File: src/rtl/uart_tx_arbiter_pkg.sv
// Shared types and helpers for the UART transmit arbiter: FSM states, frame timing, one-hot decode.
package uart_tx_arbiter_pkg;

  // 8N1 frame: start bit, 8 data bits, stop bit
  localparam int unsigned UART_FRAME_BITS = 10;

  typedef enum logic [1:0] {
    ST_IDLE   = 2'd0,
    ST_ACCEPT = 2'd1,
    ST_BUSY   = 2'd2
  } arb_state_e;

  function automatic int unsigned frame_clks(input int unsigned clks_per_bit);
    return UART_FRAME_BITS * (clks_per_bit + 1);
  endfunction

  function automatic logic [2:0] onehot_to_idx(input logic [7:0] oh);
    logic [2:0] idx;
    idx = '0;
    for (int i = 0; i < 8; i++) begin
      if (oh[i]) idx = 3'(i);
    end
    return idx;
  endfunction

endpackage

File: src/rtl/uart_tx_arbiter_if.sv
// Requester-side byte handshake plus transmitter drive and status, shared by arbiter and its users.
interface uart_tx_arbiter_if #(
  parameter int unsigned NUM_REQ = 4
);
  logic [NUM_REQ-1:0]   i_Req_Valid;
  logic [8*NUM_REQ-1:0] i_Req_Byte;
  logic [NUM_REQ-1:0]   i_Req_Last;
  logic [NUM_REQ-1:0]   o_Req_Ready;
  logic                 o_TX_DV;
  logic [7:0]           o_TX_Byte;
  logic [NUM_REQ-1:0]   o_Grant;
  logic                 o_Locked;
  logic                 o_Busy;
  logic                 o_Lock_Timeout;

  modport master (
    output i_Req_Valid, i_Req_Byte, i_Req_Last,
    input  o_Req_Ready, o_TX_DV, o_TX_Byte, o_Grant, o_Locked, o_Busy, o_Lock_Timeout
  );

  modport slave (
    input  i_Req_Valid, i_Req_Byte, i_Req_Last,
    output o_Req_Ready, o_TX_DV, o_TX_Byte, o_Grant, o_Locked, o_Busy, o_Lock_Timeout
  );
endinterface

File: src/rtl/uart_tx_arbiter_rr_core.sv
// Combinational round-robin pick: first eligible request at or above the pointer, wrapping.
module uart_tx_arbiter_rr_core #(
  parameter  int unsigned NUM_REQ = 4,
  localparam int unsigned PTR_W   = $clog2(NUM_REQ)
) (
  input  logic [NUM_REQ-1:0] req_i,
  input  logic [PTR_W-1:0]   ptr_i,
  input  logic [NUM_REQ-1:0] mask_i,
  output logic [NUM_REQ-1:0] gnt_c,
  output logic               gnt_valid_c
);

  logic [NUM_REQ-1:0] elig;
  logic [PTR_W-1:0]   idx;

  always_comb begin
    elig        = req_i & mask_i;
    gnt_c       = '0;
    gnt_valid_c = 1'b0;
    idx         = '0;
    for (int unsigned i = 0; i < NUM_REQ; i++) begin
      idx = PTR_W'((32'(ptr_i) + i) % NUM_REQ);
      if (!gnt_valid_c && elig[idx]) begin
        gnt_c[idx]  = 1'b1;
        gnt_valid_c = 1'b1;
      end
    end
  end

endmodule

File: src/rtl/uart_tx_arbiter.sv
// Shares one 8N1 UART transmitter among NUM_REQ byte sources with round-robin
// arbitration, per-message locking, lock timeout and an internal frame timer.
module uart_tx_arbiter
  import uart_tx_arbiter_pkg::*;
#(
  parameter int unsigned NUM_REQ      = 4,
  parameter int unsigned CLKS_PER_BIT = 217,
  parameter int unsigned GAP_CLKS     = 0,
  parameter int unsigned LOCK_TIMEOUT = 65535
) (
  input logic              i_Clock,
  input logic              i_Reset,
  uart_tx_arbiter_if.slave bus
);

  localparam int unsigned FRAME_CLKS = frame_clks(CLKS_PER_BIT);
  localparam int unsigned BUSY_CLKS  = FRAME_CLKS + GAP_CLKS;
  localparam int unsigned TMR_W      = $clog2(BUSY_CLKS + 1);
  localparam int unsigned PTR_W      = $clog2(NUM_REQ);
  localparam int unsigned CNT_W      = (LOCK_TIMEOUT > 0) ? $clog2(LOCK_TIMEOUT + 1) : 1;

  arb_state_e         state_q, state_d;
  logic [TMR_W-1:0]   tmr_q, tmr_d;
  logic [PTR_W-1:0]   ptr_q, ptr_d;
  logic               lock_q, lock_d;
  logic [NUM_REQ-1:0] grant_q, grant_d;
  logic [CNT_W-1:0]   cnt_q, cnt_d;
  logic [NUM_REQ-1:0] ready_q, ready_d;
  logic               dv_q, dv_d;
  logic [7:0]         byte_q, byte_d;
  logic               tmo_q, tmo_d;
  logic               busy_q, busy_d;

  logic [NUM_REQ-1:0] mask_c, pick_c;
  logic               pick_vld_c;
  logic [PTR_W-1:0]   owner_idx_c;
  logic               owner_vld_c, owner_last_c, tmo_hit_c;
  logic [7:0]         owner_byte_c;

  function automatic logic [PTR_W-1:0] ptr_inc(input logic [PTR_W-1:0] p);
    return (32'(p) == NUM_REQ - 1) ? '0 : p + PTR_W'(1);
  endfunction

  // A held lock restricts eligibility to the current owner
  assign mask_c       = lock_q ? grant_q : {NUM_REQ{1'b1}};
  assign owner_idx_c  = PTR_W'(onehot_to_idx(8'(grant_q)));
  assign owner_vld_c  = |(bus.i_Req_Valid & grant_q);
  assign owner_last_c = bus.i_Req_Last[owner_idx_c];
  assign owner_byte_c = bus.i_Req_Byte[{owner_idx_c, 3'b000} +: 8];
  assign tmo_hit_c    = (LOCK_TIMEOUT != 0) && lock_q && !owner_vld_c &&
                        ((32'(cnt_q) + 32'd1) == LOCK_TIMEOUT);

  uart_tx_arbiter_rr_core #(.NUM_REQ(NUM_REQ)) u_rr_core (
    .req_i       (bus.i_Req_Valid),
    .ptr_i       (ptr_q),
    .mask_i      (mask_c),
    .gnt_c       (pick_c),
    .gnt_valid_c (pick_vld_c)
  );

  always_comb begin
    state_d = state_q;
    tmr_d   = tmr_q;
    ptr_d   = ptr_q;
    lock_d  = lock_q;
    grant_d = grant_q;
    cnt_d   = cnt_q;
    ready_d = '0;
    dv_d    = 1'b0;
    byte_d  = byte_q;
    tmo_d   = 1'b0;

    // Stall counter only advances in IDLE while a lock waits on a silent owner
    if (!lock_q || owner_vld_c) begin
      cnt_d = '0;
    end else if (state_q == ST_IDLE) begin
      cnt_d = cnt_q + CNT_W'(1);
    end

    case (state_q)
      ST_IDLE: begin
        if (state_q == ST_IDLE && tmo_hit_c) begin
          lock_d = 1'b0;
          tmo_d  = 1'b1;
          ptr_d  = ptr_inc(owner_idx_c);
          cnt_d  = '0;
        end else if (pick_vld_c) begin
          grant_d = pick_c;
          ready_d = pick_c;
          state_d = ST_ACCEPT;
        end
      end
      ST_ACCEPT: begin
        if (owner_vld_c) begin
          byte_d  = owner_byte_c;
          dv_d    = 1'b1;
          tmr_d   = TMR_W'(BUSY_CLKS);
          state_d = ST_BUSY;
          if (owner_last_c) begin
            lock_d = 1'b0;
            ptr_d  = ptr_inc(owner_idx_c);
          end else begin
            lock_d = 1'b1;
          end
        end else begin
          state_d = ST_IDLE;
        end
      end
      ST_BUSY: begin
        if (tmr_q != '0) tmr_d = tmr_q - TMR_W'(1);
        if (tmr_q <= TMR_W'(1)) state_d = ST_IDLE;
      end
      default: state_d = ST_IDLE;
    endcase

    busy_d = (state_d == ST_BUSY);
  end

  // Reset parks in BUSY with a full reload so a frame already on the wire drains
  always_ff @(posedge i_Clock) begin
    if (i_Reset) begin
      state_q <= ST_BUSY;
      tmr_q   <= TMR_W'(BUSY_CLKS);
      ptr_q   <= '0;
      lock_q  <= 1'b0;
      grant_q <= '0;
      cnt_q   <= '0;
      ready_q <= '0;
      dv_q    <= 1'b0;
      byte_q  <= '0;
      tmo_q   <= 1'b0;
      busy_q  <= 1'b1;
    end else begin
      state_q <= state_d;
      tmr_q   <= tmr_d;
      ptr_q   <= ptr_d;
      lock_q  <= lock_d;
      grant_q <= grant_d;
      cnt_q   <= cnt_d;
      ready_q <= ready_d;
      dv_q    <= dv_d;
      byte_q  <= byte_d;
      tmo_q   <= tmo_d;
      busy_q  <= busy_d;
    end
  end

  assign bus.o_Req_Ready    = ready_q;
  assign bus.o_TX_DV        = dv_q;
  assign bus.o_TX_Byte      = byte_q;
  assign bus.o_Grant        = grant_q;
  assign bus.o_Locked       = lock_q;
  assign bus.o_Busy         = busy_q;
  assign bus.o_Lock_Timeout = tmo_q;

endmodule

File: src/flat_wrapper.sv
// flat-port wrapper written by rule: the top's interface ports become plain ports
module uart_tx_arbiter_flat import uart_tx_arbiter_pkg::*;
#(
  parameter int unsigned NUM_REQ      = 4,
  parameter int unsigned CLKS_PER_BIT = 217,
  parameter int unsigned GAP_CLKS     = 0,
  parameter int unsigned LOCK_TIMEOUT = 65535
)
  (i_Clock, i_Reset, bus_i_Req_Valid, bus_i_Req_Byte, bus_i_Req_Last, bus_o_Req_Ready, bus_o_TX_DV, bus_o_TX_Byte, bus_o_Grant, bus_o_Locked, bus_o_Busy, bus_o_Lock_Timeout);
  uart_tx_arbiter_if #(.NUM_REQ(NUM_REQ)) bus_i ();
  input logic i_Clock;
  input logic i_Reset;
  input wire logic [$bits(bus_i.i_Req_Valid)-1:0] bus_i_Req_Valid;
  input wire logic [$bits(bus_i.i_Req_Byte)-1:0] bus_i_Req_Byte;
  input wire logic [$bits(bus_i.i_Req_Last)-1:0] bus_i_Req_Last;
  output wire logic [$bits(bus_i.o_Req_Ready)-1:0] bus_o_Req_Ready;
  output wire logic [$bits(bus_i.o_TX_DV)-1:0] bus_o_TX_DV;
  output wire logic [$bits(bus_i.o_TX_Byte)-1:0] bus_o_TX_Byte;
  output wire logic [$bits(bus_i.o_Grant)-1:0] bus_o_Grant;
  output wire logic [$bits(bus_i.o_Locked)-1:0] bus_o_Locked;
  output wire logic [$bits(bus_i.o_Busy)-1:0] bus_o_Busy;
  output wire logic [$bits(bus_i.o_Lock_Timeout)-1:0] bus_o_Lock_Timeout;
  assign bus_i.i_Req_Valid = bus_i_Req_Valid;
  assign bus_i.i_Req_Byte = bus_i_Req_Byte;
  assign bus_i.i_Req_Last = bus_i_Req_Last;
  assign bus_o_Req_Ready = bus_i.o_Req_Ready;
  assign bus_o_TX_DV = bus_i.o_TX_DV;
  assign bus_o_TX_Byte = bus_i.o_TX_Byte;
  assign bus_o_Grant = bus_i.o_Grant;
  assign bus_o_Locked = bus_i.o_Locked;
  assign bus_o_Busy = bus_i.o_Busy;
  assign bus_o_Lock_Timeout = bus_i.o_Lock_Timeout;
  uart_tx_arbiter #(.NUM_REQ(NUM_REQ), .CLKS_PER_BIT(CLKS_PER_BIT), .GAP_CLKS(GAP_CLKS), .LOCK_TIMEOUT(LOCK_TIMEOUT)) u_core (.i_Clock(i_Clock), .i_Reset(i_Reset), .bus(bus_i));
endmodule
File: config.mk
export PLATFORM = ihp-sg13g2
export DESIGN_NAME = uart_tx_arbiter_flat
export DESIGN_NICKNAME = d
export VERILOG_FILES = /design/src/rtl/uart_tx_arbiter_pkg.sv /design/src/rtl/uart_tx_arbiter_if.sv /design/src/rtl/uart_tx_arbiter_rr_core.sv /design/src/rtl/uart_tx_arbiter.sv /design/src/flat_wrapper.sv
export SDC_FILE = /design/constraint.sdc
export NUM_CORES = 1
export LEC_CHECK = 0
export BUFFER_PORTS_ARGS = -buffer_cell sg13g2_buf_2
export CAP_MARGIN = 10
export CORE_ASPECT_RATIO = 1.5
export CORE_MARGIN = 35
export CORE_UTILIZATION = 25
export CTS_CLUSTER_SIZE = 8
export DETAILED_ROUTE_END_ITERATION = 12
export SLEW_MARGIN = 20
export SYNTH_ARGS = -nofsm -noshare
export SYNTH_HDL_FRONTEND = slang
export SYNTH_SLANG_ARGS = --single-unit
File: constraint.sdc
create_clock -name i_Clock -period 3.3 [get_ports i_Clock]
set_input_delay 0.825 -clock i_Clock [delete_from_list [all_inputs] [get_ports i_Clock]]
set_output_delay 0.825 -clock i_Clock [all_outputs]
set_load 0.02 [all_outputs]
==> results.json, run 1 <==
{
  "setup_slack_ns": 1.56,
  "clkTransAtPathRegs_ns": 0.03,
  "drc": 0,
  "drtIter0Drc": 120,
  "use_metal4_pct": 0.0276,
  "startpoint": "bus_i_Req_Valid[0]",
  "routed_wl_um": 11400,
  "arrival_ns": 1.78,
  "start_util_pct": 25.8,
  "cp-end-kind": "register",
  "yosys_register_bits": 51,
  "min_period_over_period_pct": 52.7,
  "ys_warn_count": 1,
  "leakagePower_nw": 910,
  "cts_resized": 0,
  "ioPinCount": 62,
  "clk_path_buf_depth": 2,
  "grt_pass1_wl_um": 17700,
  "hold-path-cell-count": 2,
  "cts_tree": "built",
  "grtUsagemetal2_pct": 8.01,
  "synthToLayoutAreaGrowth_pct": 20.9,
  "r2r_cells": 7,
  "cts.sinks": 51,
  "fin_util_pct": 31.2,
  "drv_fanout": 0,
  "synth_top_flop_cell": "dfrbpq_1",
  "rr_startpoint": "u_core.bus.o_Grant[1]",
  "syn_avg_cell_area_um2": 16.1,
  "avgRoutedWirePerCell_um": 24.7,
  "postSynthCellCount": 332,
  "diodes": 0,
  "grt_max_degree": 9,
  "insertion_delay_ns": 0.17,
  "yosysUniqueCellTypes": 36,
  "status": "finished clean",
  "cts_hold_buf": 0,
  "postRouteAntennaNets": 0,
  "crit_type": "input pin to register",
  "post-dp-hpwl_um": 9520,
  "hold_viol": 0,
  "fill_cells": 1392,
  "worstHoldStart": "u_core.bus.o_TX_Byte[6]",
  "root_buffer": "buf_8",
  "maxSlewHeadroom_pct": 88.8,
  "worst_pin_slew_ns": 0.280,
  "setup_viol": 0,
  "min_period_ns": 1.74,
  "cap_violations": 0,
  "portBuffers": 61,
  "required_ns": 3.34,
  "yosys.area.top_type": "dfrbpq_1",
  "tns_ns": 0,
  "dp_slack_ns": 1.37,
  "synth_seq_area_share_pct": 46.8,
  "p_per_area_mw_per_mm2": 197,
  "synth.area.top_cells": "dfrbpq_1 (47%), nor2_1 (6.4%), mux2_1 (5.4%)",
  "grt_pass1_vias": 2711,
  "dieArea_mm2": 0.0471,
  "vias_per_cell": 5.71,
  "core_mm2": 0.0207,
  "fin_nets": 500,
  "syn_area_mm2": 0.00534,
  "vias": 2634,
  "antenna_found_initial": 0,
  "slew_violations": 0,
  "h-tree-depth": 3,
  "worstHoldPathType": "register to register",
  "grt.overflow.total": 0,
  "first_pass_iters": 4,
  "grt.total_usage_pct": 3.26,
  "startpoint_type": "input pin",
  "hold_end": "u_core.bus.o_TX_Byte[6]",
  "cts_setup_buffers": 0,
  "timing.fmax_mhz": 575,
  "globalplace.congestion": 0.541,
  "use_metal3_pct": 5.27,
  "numCtsBuffers": 9,
  "crit_fanout": 8,
  "rows": 46,
  "ir_drop_v": 0.00229,
  "skew_ns": 0.00311,
  "synth_top_area_share_pct": 46.8,
  "chipHeight_um": 249,
  "layout-drive-gt1-share_pct": 17.1,
  "die_x_um": 189,
  "rrSetupSlack_ns": 1.93,
  "reg2reg_to": "u_core.bus.o_TX_Byte[6]",
  "rsz0062_at_grt": "no",
  "num_tap_cells": 0,
  "grt-busiest-layer": "Metal2"
}
==> layer usage <==
metal / up-vias / wire (um)
Metal1: 1407 / -
Metal5: - / 0
Metal2: 1175 / 6010
Metal3: 52 / 5070
Metal4: 0 / 316
==> placed cells by master (no fill, tap or decap), drive strengths merged, types with 2 or more instances in the layout <==
cell	Yosys	layout
mux2	16	16
xor2	9	9
or2	2	2
and4	4	4
a21oi	14	14
a221oi	4	4
inv	7	12
nand2	26	26
nor2b	4	4
and2	5	5
a22oi	3	3
nand2b	17	17
nor4	6	6
or3	4	4
xnor2	8	8
o21ai	32	32
nand4	10	10
a21o	6	6
nor3	16	16
and3	2	2
tiehi	1	51
buf	14	89
nor2	51	51
nand3	17	17
dfrbpq	51	51
==> how the worst max path moves through the flow <==
| stage | slack (ns) | endpoint |
|---|---|---|
| finish | 1.56 | u_core.bus.o_TX_Byte[6] |
| global route | 1.46 | u_core.bus.o_TX_Byte[5] |
| CTS | 1.56 | u_core.bus.o_TX_Byte[6] |
| detailed placement | 1.37 | u_core.bus.o_TX_Byte[6] |
| global placement | 1.41 | u_core.bus.o_TX_Byte[5] |
| floorplan | 1.69 | u_core.cnt_q[11] |
==> logic make-up (layout without fill, tap and decap cells) <==
family	count (synthesis)	count (layout)	share of synthesized area, %
AO/OA/AOI/OAI	59	59	10.9
XOR/XNOR	17	17	4.62
buffers and inverters	22	101	4.08
flip-flops	51	51	46.8
multiplexers	16	16	5.44
other	1	51	0.136
AND/OR/NAND/NOR	166	166	28.0
==> Yosys cell counts (2+ instances only) <==
library cell	instances
xnor2_1	8
a21o_1	6
o21ai_1	32
buf_2	4
and3_1	2
a221oi_1	4
nor4_2	2
nor2b_1	3
xor2_1	9
dfrbpq_1	51
nor2_2	4
nand2b_1	16
or2_1	2
a22oi_1	3
or3_1	3
buf_8	3
mux2_1	16
nand4_1	10
nor2_1	47
nor4_1	4
and4_1	4
inv_1	7
a21oi_1	14
nand3_1	17
nor3_1	16
buf_1	6
nand2_1	26
and2_1	5
==> report_power, final <==
group / total [mW] / internal, mW / switching [mW]
logic: 0.0640 / 0.0307 / 0.0333
clock network: 0.359 / 0.205 / 0.153
registers: 0.851 / 0.845 / 0.00663
total: 1.27 / 1.08 / 0.192
==> metrics by stage <==
stage	instances	hold slack, ns	instance area (um2)	power (mW)
2_1_floorplan	382	0.291	5700	0.897
3_3_place_gp	447	0.302	6210	0.921
3_5_place_dp	447	0.305	6210	0.922
4_1_cts	461	0.314	6450	1.29
5_1_grt	461	0.333	6450	1.32
6_report	461	0.312	6450	1.27
==> cell type report <==
| type | count | area, um2 | share of cell area [%] |
|---|---|---|---|
| multi-input cells | 258 | 2620 | 40.5 |
| flip-flops and latches | 51 | 2500 | 38.7 |
| repair buffers | 80 | 691 | 10.7 |
| tie cells | 51 | 370 | 5.74 |
| clock buffers | 9 | 212 | 3.29 |
| inverters | 7 | 38.1 | 0.590 |
| clock inverters | 5 | 27.2 | 0.422 |
==> worst max-delay path, stage by stage <==
cell     delay (ns)
buf_2          0.08
a22oi_1        0.18
a21o_1         0.20
buf_1          0.18
buf_1          0.17
nor2_1         0.06
nor3_1         0.08
==> sequential cells by signal (all words and copies together) (netlist names) <==
signal                     cells
u_core.bus.o_Grant             4
u_core.bus.o_Lock_Timeout      1
u_core.bus.o_Locked            1
u_core.bus.o_Req_Ready         4
u_core.bus.o_TX_Byte           8
u_core.bus.o_TX_DV             1
u_core.cnt_q                  16
u_core.ptr_q                   2
u_core.state_q                 2
u_core.tmr_q                  12
(Power assumes the default switching activity.)
==> run 2, diff against run 1 <==
==> constraint.sdc (replaced) <==
create_clock -name i_Clock -period 1.5 [get_ports i_Clock]
set_input_delay 0.375 -clock i_Clock [delete_from_list [all_inputs] [get_ports i_Clock]]
set_output_delay 0.375 -clock i_Clock [all_outputs]
set_load 0.02 [all_outputs]
==> results.json, run 2 (synthesis results as in run 1) <==
{
  "status": "finished clean",
  "hold_viol": 0,
  "multi_input_area_mm2": 0.00262,
  "crit_type": "input pin to register",
  "drv_fanout": 0,
  "largest_register": "u_core.cnt_q",
  "fin_nets": 502,
  "worstHoldStart": "u_core.bus.o_TX_Byte[1]",
  "largest_register_ffs": 16,
  "hold-path-cell-count": 2,
  "min_period_over_period_pct": 85.9,
  "vias_per_cell": 5.74,
  "seq_area_mm2": 0.00250,
  "fill_cells": 1417,
  "use_metal4_pct": 0,
  "start_util_pct": 25.8,
  "grt.total_usage_pct": 3.38,
  "use_metal3_pct": 5.35,
  "first_pass_iters": 4,
  "globalplace.congestion": 0.532,
  "startpoint_type": "input pin",
  "root_buffer": "buf_8",
  "slowest_stage": "a22oi_1",
  "dr_wl_metal3_um": 5180,
  "grt.overflow.total": 0,
  "arrival_ns": 1.34,
  "startpoint": "bus_i_Req_Valid[0]",
  "cap_violations": 0,
  "synthToLayoutAreaGrowth_pct": 21.5,
  "wl_metal4_um": 177,
  "slowest_delay_ns": 0.18,
  "layout-drive-gt1-share_pct": 17.5,
  "antenna_found_initial": 0,
  "grt_pass1_wl_um": 18100,
  "vias": 2656,
  "insertion_delay_ns": 0.18,
  "rsz0062_at_grt": "no",
  "postRouteAntennaNets": 0,
  "dieArea_mm2": 0.0471,
  "cts.sinks": 51,
  "num_tap_cells": 0,
  "numCtsBuffers": 9,
  "slew_violations": 0,
  "drc": 0,
  "grt-busiest-layer": "Metal2",
  "hold-worst-slack_ns": 0.316,
  "ioPinCount": 62,
  "diodes": 0,
  "routed_wl_um": 11800,
  "min_period_ns": 1.29,
  "cp_cell_sequence": "buf_2, a22oi_1, and2_1, nand3_1, nand2b_2, buf_1, nor2_1",
  "h-tree-depth": 3,
  "cts_resized": 0,
  "layout_commonest_cell": "buf_2",
  "drt-metal2-wl_um": 6450,
  "leakagePower_nw": 905,
  "r2r_cells": 6,
  "core_mm2": 0.0207,
  "maxSlewHeadroom_pct": 89.5,
  "timing.fmax_mhz": 776,
  "setup_viol": 0,
  "die_x_um": 189,
  "p_total_mw": 2.81,
  "clkTransAtPathRegs_ns": 0.03,
  "portBuffers": 61,
  "cp-end-kind": "register",
  "p_per_area_mw_per_mm2": 433,
  "rr_startpoint": "u_core.bus.o_Grant[1]",
  "post-dp-hpwl_um": 9930,
  "rows": 46,
  "cts_hold_buf": 0,
  "ir_drop_v": 0.00320,
  "grt_pass1_vias": 2686,
  "cts_tree": "built",
  "skew_ns": 0.00315,
  "worst_pin_slew_ns": 0.263,
  "crit_fanout": 6,
  "tns_ns": 0,
  "required_ns": 1.55,
  "chipHeight_um": 249,
  "cts_setup_buffers": 0,
  "avgRoutedWirePerCell_um": 25.5,
  "grtUsagemetal2_pct": 8.47,
  "final_cell_mix": "buf_2 (62), dfrbpq_1 (51), tiehi (51), nor2_1 (47), o21ai_1 (32)",
  "grt_max_degree": 9,
  "worstHoldPathType": "register to register",
  "clk_path_buf_depth": 2,
  "drtIter0Drc": 101
}
-- run 2: cell count changes in the layout (fill, tap and decap cells not counted), sizes merged --
cell / before / now
buf: 89 / 91
-- run 2: worst paths after layout --
path	slack, ns	endpoint
worst max-delay path	0.21	u_core.cnt_q[5]
worst min-delay path	0.32	u_core.bus.o_TX_Byte[1]
worst max register to register	0.22	u_core.cnt_q[5]
worst min register to register	0.32	u_core.bus.o_TX_Byte[1]
-- run 2: cell type report --
class / count / area share (%)
multi-input combinational: 258 / 40.3
sequential: 51 / 38.5
timing repair buffer: 82 / 11.2
tie: 51 / 5.71
clock buffer: 9 / 3.27
inverter: 7 / 0.587
clock inverter: 5 / 0.420
-- run 2: metal layers --
| layer | part of all wire, % | up-vias |
|---|---|---|
| Metal1 | - | 1411 |
| Metal3 | 44 | 46 |
| Metal4 | 1.5 | 0 |
| Metal5 | 0 | - |
| Metal2 | 55 | 1199 |
-- run 2: report_power, final --
part	switching, mW	total, mW	internal (mW)
Sequential	0.0143	1.87	1.86
Clock	0.340	0.792	0.451
Combinational	0.0755	0.143	0.0676
-- run 2: worst max-delay path: cells and delay by family --
kind            cells  cell delay (ns)
compound gates      1             0.18
simple gates        4             0.55
buf+inv             2             0.23
-- run 2: metrics by stage --
stage / setup slack, ns / area, um2 / std cells / util (%)
CTS: 0.195 / 6490 / 463 / 31.3
finish: 0.211 / 6490 / 463 / 31.3
global route: 0.0722 / 6490 / 463 / 31.3
global placement: 0.0967 / 6250 / 449 / 30.2
detailed placement: 0.0296 / 6250 / 449 / 30.2
floorplan: 0.336 / 5700 / 382 / -
==> run 3, diff against run 2 <==
--- a/config.mk
+++ b/config.mk
@@ -12,6 +12,7 @@
 export CORE_UTILIZATION = 25
 export CTS_CLUSTER_SIZE = 8
 export DETAILED_ROUTE_END_ITERATION = 12
+export PLACE_DENSITY = 0.53
 export SLEW_MARGIN = 20
 export SYNTH_ARGS = -nofsm -noshare
 export SYNTH_HDL_FRONTEND = slang
==> results.json, run 3 (synthesis results as in run 1) <==
{
  "setup_viol": 0,
  "arrival_ns": 1.37,
  "insertion_delay_ns": 0.18,
  "core_mm2": 0.0207,
  "final_area_mm2": 0.00650,
  "first_pass_iters": 4,
  "num_tap_cells": 0,
  "postRouteAntennaNets": 0,
  "final_cell_mix": "buf_2 (64), dfrbpq_1 (51), tiehi (51), nor2_1 (47), o21ai_1 (32)",
  "timing.fmax_mhz": 762,
  "ir_drop_v": 0.00661,
  "cts_resized": 0,
  "dieArea_mm2": 0.0471,
  "tns_ns": 0,
  "cts_hold_buf": 0,
  "slew_violations": 0,
  "chipHeight_um": 249,
  "hold_viol": 0,
  "routed_wl_um": 11800,
  "min_period_ns": 1.31,
  "antenna_found_initial": 0,
  "grt.total_usage_pct": 3.40,
  "status": "finished clean",
  "synthToLayoutAreaGrowth_pct": 21.7,
  "cap_violations": 0,
  "min_period_over_period_pct": 87.5,
  "worst_pin_slew_ns": 0.275,
  "fin_nets": 503,
  "place_area_mm2": 0.00626,
  "cts_setup_buffers": 0,
  "rows": 46,
  "hold-worst-slack_ns": 0.312,
  "drc": 0,
  "crit_fanout": 7,
  "vias": 2601,
  "cts_tree": "built",
  "rsz0062_at_grt": "no",
  "worstHoldPathType": "register to register",
  "post-dp-hpwl_um": 9900,
  "leakagePower_nw": 905,
  "layout_commonest_cell": "buf_2",
  "vias_per_cell": 5.61,
  "cts.sinks": 51,
  "h-tree-depth": 3,
  "die_x_um": 189,
  "ioPinCount": 62,
  "skew_ns": 0.00219,
  "globalplace.congestion": 0.524,
  "root_buffer": "buf_8",
  "start_util_pct": 25.8,
  "maxSlewHeadroom_pct": 89.1,
  "clkTransAtPathRegs_ns": 0.03,
  "startpoint_type": "register",
  "numCtsBuffers": 9,
  "grt.overflow.total": 0,
  "drtIter0Drc": 117,
  "crit_type": "register to register",
  "grt_pass1_wl_um": 17900,
  "diodes": 0,
  "p_per_area_mw_per_mm2": 431,
  "layout-drive-gt1-share_pct": 17.9,
  "clk_path_buf_depth": 2,
  "grt_pass1_vias": 2644,
  "grt_max_degree": 9,
  "portBuffers": 61,
  "required_ns": 1.56,
  "largest_register_ffs": 16,
  "avgRoutedWirePerCell_um": 25.5,
  "largest_register": "u_core.cnt_q",
  "cp-end-kind": "register",
  "drv_fanout": 0
}
-- run 3: path summary, 6_finish.rpt --
path	from	to	slack, ns	depth (start not counted)
setup reg to reg	u_core.cnt_q[6]	u_core.bus.o_Lock_Timeout	0.19	5
hold / removal	u_core.bus.o_TX_Byte[1]	u_core.bus.o_TX_Byte[1]	0.31	2
hold reg to reg	u_core.bus.o_TX_Byte[1]	u_core.bus.o_TX_Byte[1]	0.31	2
setup / recovery	u_core.cnt_q[6]	u_core.bus.o_Lock_Timeout	0.19	5
-- run 3: layout make-up --
cell class | count | area, um2
Fill cell | 1410 | 14200
Multi-Input combinational cell | 258 | 2620
Sequential cell | 51 | 2500
Timing Repair Buffer | 83 | 735
Tie cell | 51 | 370
Clock buffer | 9 | 212
Inverter | 7 | 38.1
Clock inverter | 5 | 27.2
-- run 3: power by group --
group | internal, mW | total (mW) | switching (mW)
Clock | 0.451 | 0.789 | 0.337
Sequential | 1.86 | 1.87 | 0.0141
Combinational | 0.0672 | 0.140 | 0.0729
Total | 2.38 | 2.80 | 0.424
-- run 3: through the flow --
stage | setup WS (ns) | util, % | power [mW] | cells
4_1_cts | 0.142 | 31.4 | 2.83 | 464
5_1_grt | 0.0159 | 31.4 | 2.89 | 464
3_5_place_dp | 0.0437 | 30.2 | 2.03 | 450
6_report | 0.188 | 31.4 | 2.80 | 464
3_3_place_gp | 0.0707 | 30.2 | 2.03 | 450
2_1_floorplan | 0.336 | - | 1.97 | 382
-- run 3: per-layer routing --
layer | global-route usage [%] | up-vias | routed length (um) | part of all wire, %
Metal5 | 0 | - | 0 | 0
Metal4 | 0 | 0 | 188 | 1.6
Metal3 | 5.11 | 43 | 4830 | 41
Metal2 | 8.88 | 1145 | 6810 | 58
Metal1 | - | 1413 | - | -
-- run 3: critical path: stages (launching register included) --
cell and delay (ns):
dfrbpq_1 0.26, nand3_1 0.18, nor2_1 0.18, nand4_1 0.20, nor4_1 0.24, buf_1 0.13
